`src/rtl/ring_ctrl_pkg.sv`:
```
// ring_ctrl_pkg: shared opcodes, rotate directions and sequencer state encoding
package ring_ctrl_pkg;
  localparam logic [1:0] OP_NOP    = 2'b00;
  localparam logic [1:0] OP_LOAD   = 2'b01;
  localparam logic [1:0] OP_ROTATE = 2'b10;
  localparam logic [1:0] OP_CLEAR  = 2'b11;
  localparam logic DIR_LEFT  = 1'b0;
  localparam logic DIR_RIGHT = 1'b1;
  typedef enum logic [1:0] {IDLE, ROT, DONE} state_e;
endpackage

```
`src/rtl/ring_reg.sv`:
```
// ring_reg: ring shift register with parallel load and one-position rotate
module ring_reg
  import ring_ctrl_pkg::*;
#(
  parameter int SR_W = 8,
  parameter logic [SR_W-1:0] RESET_VAL = 8'hAA
) (
  input  logic            clk,
  input  logic            rst,
  input  logic            load_en,
  input  logic [SR_W-1:0] load_val,
  input  logic            shift_en,
  input  logic            dir,
  output logic [SR_W-1:0] ring
);
  always_ff @(posedge clk)
    if (rst) ring <= RESET_VAL;
    else if (load_en) ring <= load_val;
    else if (shift_en) ring <= (dir == DIR_RIGHT) ? {ring[0], ring[SR_W-1:1]} : {ring[SR_W-2:0], ring[SR_W-1]};
endmodule

```
`src/rtl/ring_seq_ctrl.sv`:
```
// ring_seq_ctrl: command sequencer (LOAD/ROTATE/CLEAR) driving a ring register
module ring_seq_ctrl
  import ring_ctrl_pkg::*;
#(
  parameter int SR_W = 8,
  parameter int CNT_W = 8,
  parameter logic [SR_W-1:0] RESET_VAL = 8'hAA
) (
  input  logic             clk_i,
  input  logic             reset_i,
  input  logic             cmd_valid_i,
  output logic             cmd_ready_o,
  input  logic [1:0]       cmd_op_i,
  input  logic             cmd_dir_i,
  input  logic [SR_W-1:0]  cmd_data_i,
  input  logic [CNT_W-1:0] cmd_count_i,
  input  logic             step_en_i,
  input  logic             abort_i,
  output logic [SR_W-1:0]  ring_o,
  output logic [CNT_W-1:0] remaining_o,
  output logic             busy_o,
  output logic             done_o,
  output logic             aborted_o
);
  state_e state, state_n;
  logic [CNT_W-1:0] rem_n;
  logic dir_q, dir_n, ab_q, ab_n;
  logic load_en, shift_en;
  logic [SR_W-1:0] load_val;
  logic accept, rot_go;
  assign cmd_ready_o = (state == IDLE) & ~reset_i;
  assign accept = cmd_valid_i & cmd_ready_o;
  assign rot_go = (cmd_op_i == OP_ROTATE) && (cmd_count_i != '0);
  assign busy_o = state != IDLE;
  assign done_o = state == DONE;
  assign aborted_o = done_o & ab_q;
  always_comb begin
    state_n = state;
    rem_n = remaining_o;
    dir_n = dir_q;
    ab_n = ab_q;
    load_en = 1'b0;
    load_val = (cmd_op_i == OP_CLEAR) ? RESET_VAL : cmd_data_i;
    shift_en = 1'b0;
    unique case (state)
      IDLE: if (accept) begin
        state_n = rot_go ? ROT : DONE;
        load_en = (cmd_op_i == OP_LOAD) || (cmd_op_i == OP_CLEAR);
        rem_n = rot_go ? cmd_count_i : remaining_o;
        dir_n = rot_go ? cmd_dir_i : dir_q;
      end
      ROT: begin
        // abort wins over a pending step, even the final one
        ab_n = abort_i;
        shift_en = step_en_i & ~abort_i;
        rem_n = shift_en ? remaining_o - CNT_W'(1) : remaining_o;
        state_n = (abort_i || (shift_en && remaining_o == CNT_W'(1))) ? DONE : ROT;
      end
      DONE: begin
        state_n = IDLE;
        ab_n = 1'b0;
      end
      default: state_n = IDLE;
    endcase
  end
  always_ff @(posedge clk_i)
    if (reset_i) begin
      state <= IDLE;
      remaining_o <= '0;
      dir_q <= DIR_LEFT;
      ab_q <= 1'b0;
    end else begin
      state <= state_n;
      remaining_o <= rem_n;
      dir_q <= dir_n;
      ab_q <= ab_n;
    end
  ring_reg #(.SR_W(SR_W), .RESET_VAL(RESET_VAL)) u_ring (
    .clk(clk_i),
    .rst(reset_i),
    .load_en(load_en),
    .load_val(load_val),
    .shift_en(shift_en),
    .dir(dir_q),
    .ring(ring_o)
  );
endmodule

```
`config.mk`:
```
export PLATFORM = asap7
export DESIGN_NAME = ring_seq_ctrl
export DESIGN_NICKNAME = d
export VERILOG_FILES = /design/src/rtl/ring_ctrl_pkg.sv /design/src/rtl/ring_reg.sv /design/src/rtl/ring_seq_ctrl.sv
export SDC_FILE = /design/constraint.sdc
export NUM_CORES = 1
export LEC_CHECK = 0
export CAP_MARGIN = 20
export CORE_UTILIZATION = 43
export CORNER = BC
export DETAILED_ROUTE_END_ITERATION = 10
export DONT_BUFFER_PORTS = 1
export PLACE_DENSITY = 0.63
export RECOVER_POWER = 25
export SYNTH_ARGS = -nofsm -noshare
export SYNTH_HDL_FRONTEND = slang
export SYNTH_SLANG_ARGS = --single-unit
```
`constraint.sdc`:
```
# times in ps, capacitances in fF
create_clock -name clk_i -period 330 [get_ports clk_i]
set_clock_uncertainty 20 [all_clocks]
set_input_delay 0 -clock clk_i [delete_from_list [all_inputs] [get_ports clk_i]]
set_output_delay 0 -clock clk_i [all_outputs]
set_load 2 [all_outputs]
```
**Word level (Yosys, flattened, before mapping)**

Cells that the tools add are included.

- Logic and storage cells: 49
- Bits of input ports: 24
- Output and inout port bits: 20
- Register bits after elaboration: 20

- Reduce and logical (&&, ||, !) cells: 12
- Muxes and demuxes: 16
- Add/subtract/negate cells: 1
- Bitwise gates (word level): 6
- Equality and inequality tests: 9

Operators by type and width:

| kind | number |
|---|---|
| 2-to-1 mux 8 bit | 7 |
| one-hot mux 8 bit (2 select lines) | 1 |
| equality test 8 x 1 -> 1 bit (second input constant) | 1 |
| nonzero test 2 bit | 4 |
| nonzero test 8 bit | 1 |
| subtractor 8 x 1 -> 8 bit (second input constant) | 1 |
| equality test 2 bit (second input constant) | 3 |
| 2-to-1 mux 2 bit | 3 |
| != test 2 bit (second input constant) | 3 |
| bitwise AND 1 bit | 4 |
| equality test 2 x 1 -> 1 bit (second input constant) | 2 |
| one-hot mux 2 bit (2 select lines) | 1 |
| AND reduction 4 bit | 1 |
| 2-to-1 mux 1 bit | 3 |
| AND reduction 3 bit | 1 |
| logical AND 1 bit | 2 |
| zero test 2 bit | 1 |
| logical OR 1 bit | 2 |
| NOT 1 bit | 2 |
| one-hot mux 1 bit (2 select lines) | 1 |

**Longest topological paths before layout**

- Word-level depth: 6
- Depth in mapped cells: 8
- Depth with buffers taken out: 5

**By module**

Synthesis repeated with hierarchy kept, for this count alone.

- Cells, all modules: 179
- Area, all modules: 20.718 um^2

Modules (own cells, without submodules):

| module | cells an instance | instances | seq. area each (um^2) | area each (um^2) |
|---|---|---|---|---|
| ring_seq_ctrl | 111 | 1 | 3.499 | 12.758 |
| ring_reg | 68 | 1 | 2.333 | 7.961 |

**Worst setup path before layout**

OpenSTA, ideal clock, no wires.

- Kind: reg-to-reg
- From: reg state[0]
- To: reg remaining_o[6]
- Library setup time: 15.1 ps
- Path buffers: 2
- Stages on the path, launching flop included: 8
- Data arrival time: 163.0 ps
- Data required time: 294.9 ps
- Setup slack: 132.0 ps
- Period minus slack after synthesis: 198.0 ps
- Path through: DFFHQNx1 BUFx6f INVx5 AND4x2 OA22x2 BUFx6f OA211x2 OA21x2

- Longest elaborated chain between the ends: 5
- Elaborated cells between the ends (all ways): 10
- Those cells by class: eq/ne (4); mux (1); bitwise (2); reduce/logical (3)

Ends and longest elaborated chain:

| what | line | RTL |
|---|---|---|
| from (decl) | ring_seq_ctrl.sv:25 | `state_e state, state_n;` |
| from (signal assigned) | ring_seq_ctrl.sv:73 | `state <= state_n;` |
| zero test 2 bit | ring_seq_ctrl.sv:31, ring_seq_ctrl.sv:45 |  |
| bitwise AND 1 bit | ring_seq_ctrl.sv:31 | `assign cmd_ready_o = (state == IDLE) & ~reset_i;` |
| bitwise AND 1 bit | ring_seq_ctrl.sv:32 | `assign accept = cmd_valid_i & cmd_ready_o;` |
| != test 2 bit (no source line) | - |  |
| AND reduction 4 bit (no source line) | - |  |
| to (signal assigned) | ring_seq_ctrl.sv:74 | `remaining_o <= rem_n;` |
| to (decl) | ring_seq_ctrl.sv:20 | `output logic [CNT_W-1:0] remaining_o,` |

Parallel ways exist; a longest one is shown, timed or not.
A chain may end at the register's enable or synchronous reset.

**Worst setup path in the final report**

Ends and elaborated chain as after synthesis.

==> flow_metrics.env <==
export IMPL_status="finished clean"
export IMPL_vias=1906
export IMPL_critPathMaxFanout=15
export IMPL_synth_comb_area_leader="compound AO/OA/AOI/OAI gates"
export IMPL_fillers=235
export IMPL_place_gp_congestion=0.527
export IMPL_synth_area_um2=19.5
export IMPL_drt_total_wl_um=491
export IMPL_grt_first_pass_wirelength_um=794
export IMPL_swShare_pct=31.9
export IMPL_drt_first_pass_iters=3
export IMPL_avgSynthCellArea_um2=0.119
export IMPL_yosys_register_bits=20
export IMPL_power_mw=0.210
export IMPL_final_util_pct=60.8
export IMPL_die_w_um=8.73
export IMPL_p_int_mw=0.143
export IMPL_hold_buffers=87
export IMPL_boundaryPins=44
export IMPL_wl_m2_um=176
export IMPL_clk_insertion_delay_late_ps=36
export IMPL_dieArea_um2=76.3
export IMPL_grt_pass1_vias=1857
export IMPL_maxCapViolations=0
export IMPL_pre_cts_ws_ps=102
export IMPL_drive_gt1_share_pct=49.0
export IMPL_clkTransAtPathRegs_ps=30
export IMPL_ys_async_sr_fraction_pct=0
export IMPL_synth_most_common_cell="INVx1"
export IMPL_worstMarginPinSlew_ps=95.8
export IMPL_clockRootBuffer="BUFx2"
export IMPL_detail_route_wl_per_cell_um=1.68
export IMPL_dr_wl_m3_um=235
export IMPL_arrival_ps=262
export IMPL_synth_area_top_cells="DFFHQNx1, NOR2x1, OA211x2"
export IMPL_fmax_ghz=3.96
export IMPL_synthFlopType="DFFHQNx1"
export IMPL_rows=24
export IMPL_start_util_pct=44.9
export IMPL_hold_viol=0
export IMPL_power_density_nw_per_um2=7940
export IMPL_cts_tree="done"
export IMPL_final_setup_viol_count=0
export IMPL_synth_fp_nets=188
export IMPL_grt_overflow=0
export IMPL_cp_end_kind="register"
export IMPL_peakVddDrop_mv=2.10
export IMPL_core_area_um2=43.4
export IMPL_power_frac_clock_pct=22.0
export IMPL_grt_max_degree=16
export IMPL_synth_commonest_cells="INVx1, DFFHQNx1, NOR2x1"
export IMPL_synthXorXnorAreaFrac_pct=0
export IMPL_path_class="reg2reg"
export IMPL_postCtsSetupRepairBufs=0
export IMPL_nets=270
export IMPL_rsz0062_at_grt="false"
export IMPL_slew_violations=0
export IMPL_yosysTopAreaCell="DFFHQNx1"
export IMPL_synth_cell_types=28
export IMPL_fin_ws_ps=77.5
export IMPL_sequentialPowerShare_pct=49.3
export IMPL_synth_fa_ha_area_share_pct=0
export IMPL_power_leakage_nw=16.8
export IMPL_ys_warnings_count=1
export IMPL_setup_tns_ps=0
export IMPL_drt_iter0_drc=24
export IMPL_clockBufferDepth=2
export IMPL_hpwl_um=314
export IMPL_fp_dieH_um=8.73
export IMPL_fin_crit_sh_pct=76.5
export IMPL_cts_resized=0
export IMPL_synth_simple_gate_area_share_pct=27.1
export IMPL_numCtsBuffers=3
export IMPL_ys_seq_area_share_pct=29.9
export IMPL_drtAntennaViolNets=0
export IMPL_r2r_slack_ps=78
export IMPL_clock_sinks=20
export IMPL_numPortBuffers=0
export IMPL_via_per_inst=6.51
export IMPL_yosys_area_top_type_share_pct=29.9
export IMPL_cp_required_ps=339
export IMPL_synth_compound_area_share_pct=31.3
export IMPL_relSlewSlack_pct=70.1
export IMPL_diodes=0
export IMPL_min_path_type="in2reg"
export IMPL_wl_m4_um=48
export IMPL_htree_levels=1
export IMPL_switchingPower_mw=0.0669
export IMPL_combPwrFrac_pct=28.7
export IMPL_syn2layout_area_growth_pct=35.4
export IMPL_start_kind="register"
export IMPL_grt_usage_pct=8.06
export IMPL_synth_cells=164
export IMPL_drc=0
export IMPL_min_period_ps=252
## power groups by stage
stage | clock network, mW | registers (mW) | logic (mW)
floorplan | 0 | 0.104 | 0.0395
finish | 0.0460 | 0.103 | 0.0602
global route | 0.0483 | 0.104 | 0.0626
detailed placement | 0 | 0.107 | 0.0359
global placement | 0 | 0.107 | 0.0359
CTS | 0.0459 | 0.103 | 0.0593
## layout make-up
| class | instances | area (µm²) | share of cell area [%] |
|---|---|---|---|
| multi-input combinational | 109 | 11.4 | 43.1 |
| timing repair buffer | 87 | 6.34 | 24.0 |
| sequential | 20 | 5.83 | 22.1 |
| tap | 48 | 1.40 | 5.30 |
| inverter | 25 | 1.15 | 4.36 |
| clock buffer | 3 | 0.219 | 0.829 |
| clock inverter | 1 | 0.0729 | 0.276 |
## cell usage in the layout, fill, tap and decap left out, drive strengths merged
master,instances
NOR2,15
INV,26
AOI21,3
NAND2,11
OR2,1
AND5,3
AOI221,3
OA22,1
AND3,6
OA21,10
DFFHQN,20
AOI22,1
AO21,13
OR4,7
AND4,6
AND2,4
OR3,2
OA211,10
AO32,5
OAI21,8
BUF,90
## through the flow
stage / cells / hold slack [ps] / instance area (µm²)
4_1_cts: 293 / 0.241 / 26.4
3_3_place_gp: 202 / -23.6 / 19.8
2_1_floorplan: 164 / -12.9 / 19.5
3_5_place_dp: 202 / -23.1 / 19.8
5_1_grt: 293 / 1.62 / 26.4
6_report: 293 / 1.92 / 26.4
## worst max-delay path: stages, from the launching register on
cell and delay, ps:
DFFHQNx1 62, INVx5 14, AND4x2 38, OA22x2 43
OA211x2 27, BUFx2 13, OA21x2 14, BUFx2 12
## layer usage
metal / share of wire (%) / global-route usage [%]
M7: 0 / 0
M6: 0 / 0
M5: 6.3 / 3.59
M4: 9.8 / 2.68
M3: 48 / 16.4
M2: 36 / 16.5
## path summary, 6_finish.rpt
check,startpoint,endpoint,cells after the start
worst max-delay path,state[0],remaining_o[6],7
worst min-delay path,cmd_data_i[5],u_ring.ring[5],5
worst max register to register,state[0],remaining_o[6],7
worst min register to register,remaining_o[7],remaining_o[7],3
## kinds of logic after synthesis
kind of cell,count (synthesis)
DFF,20
AOI/OAI and AO/OA,54
and+or+nand+nor,55
buffers and inverters,35
(Power assumes the default switching activity.)
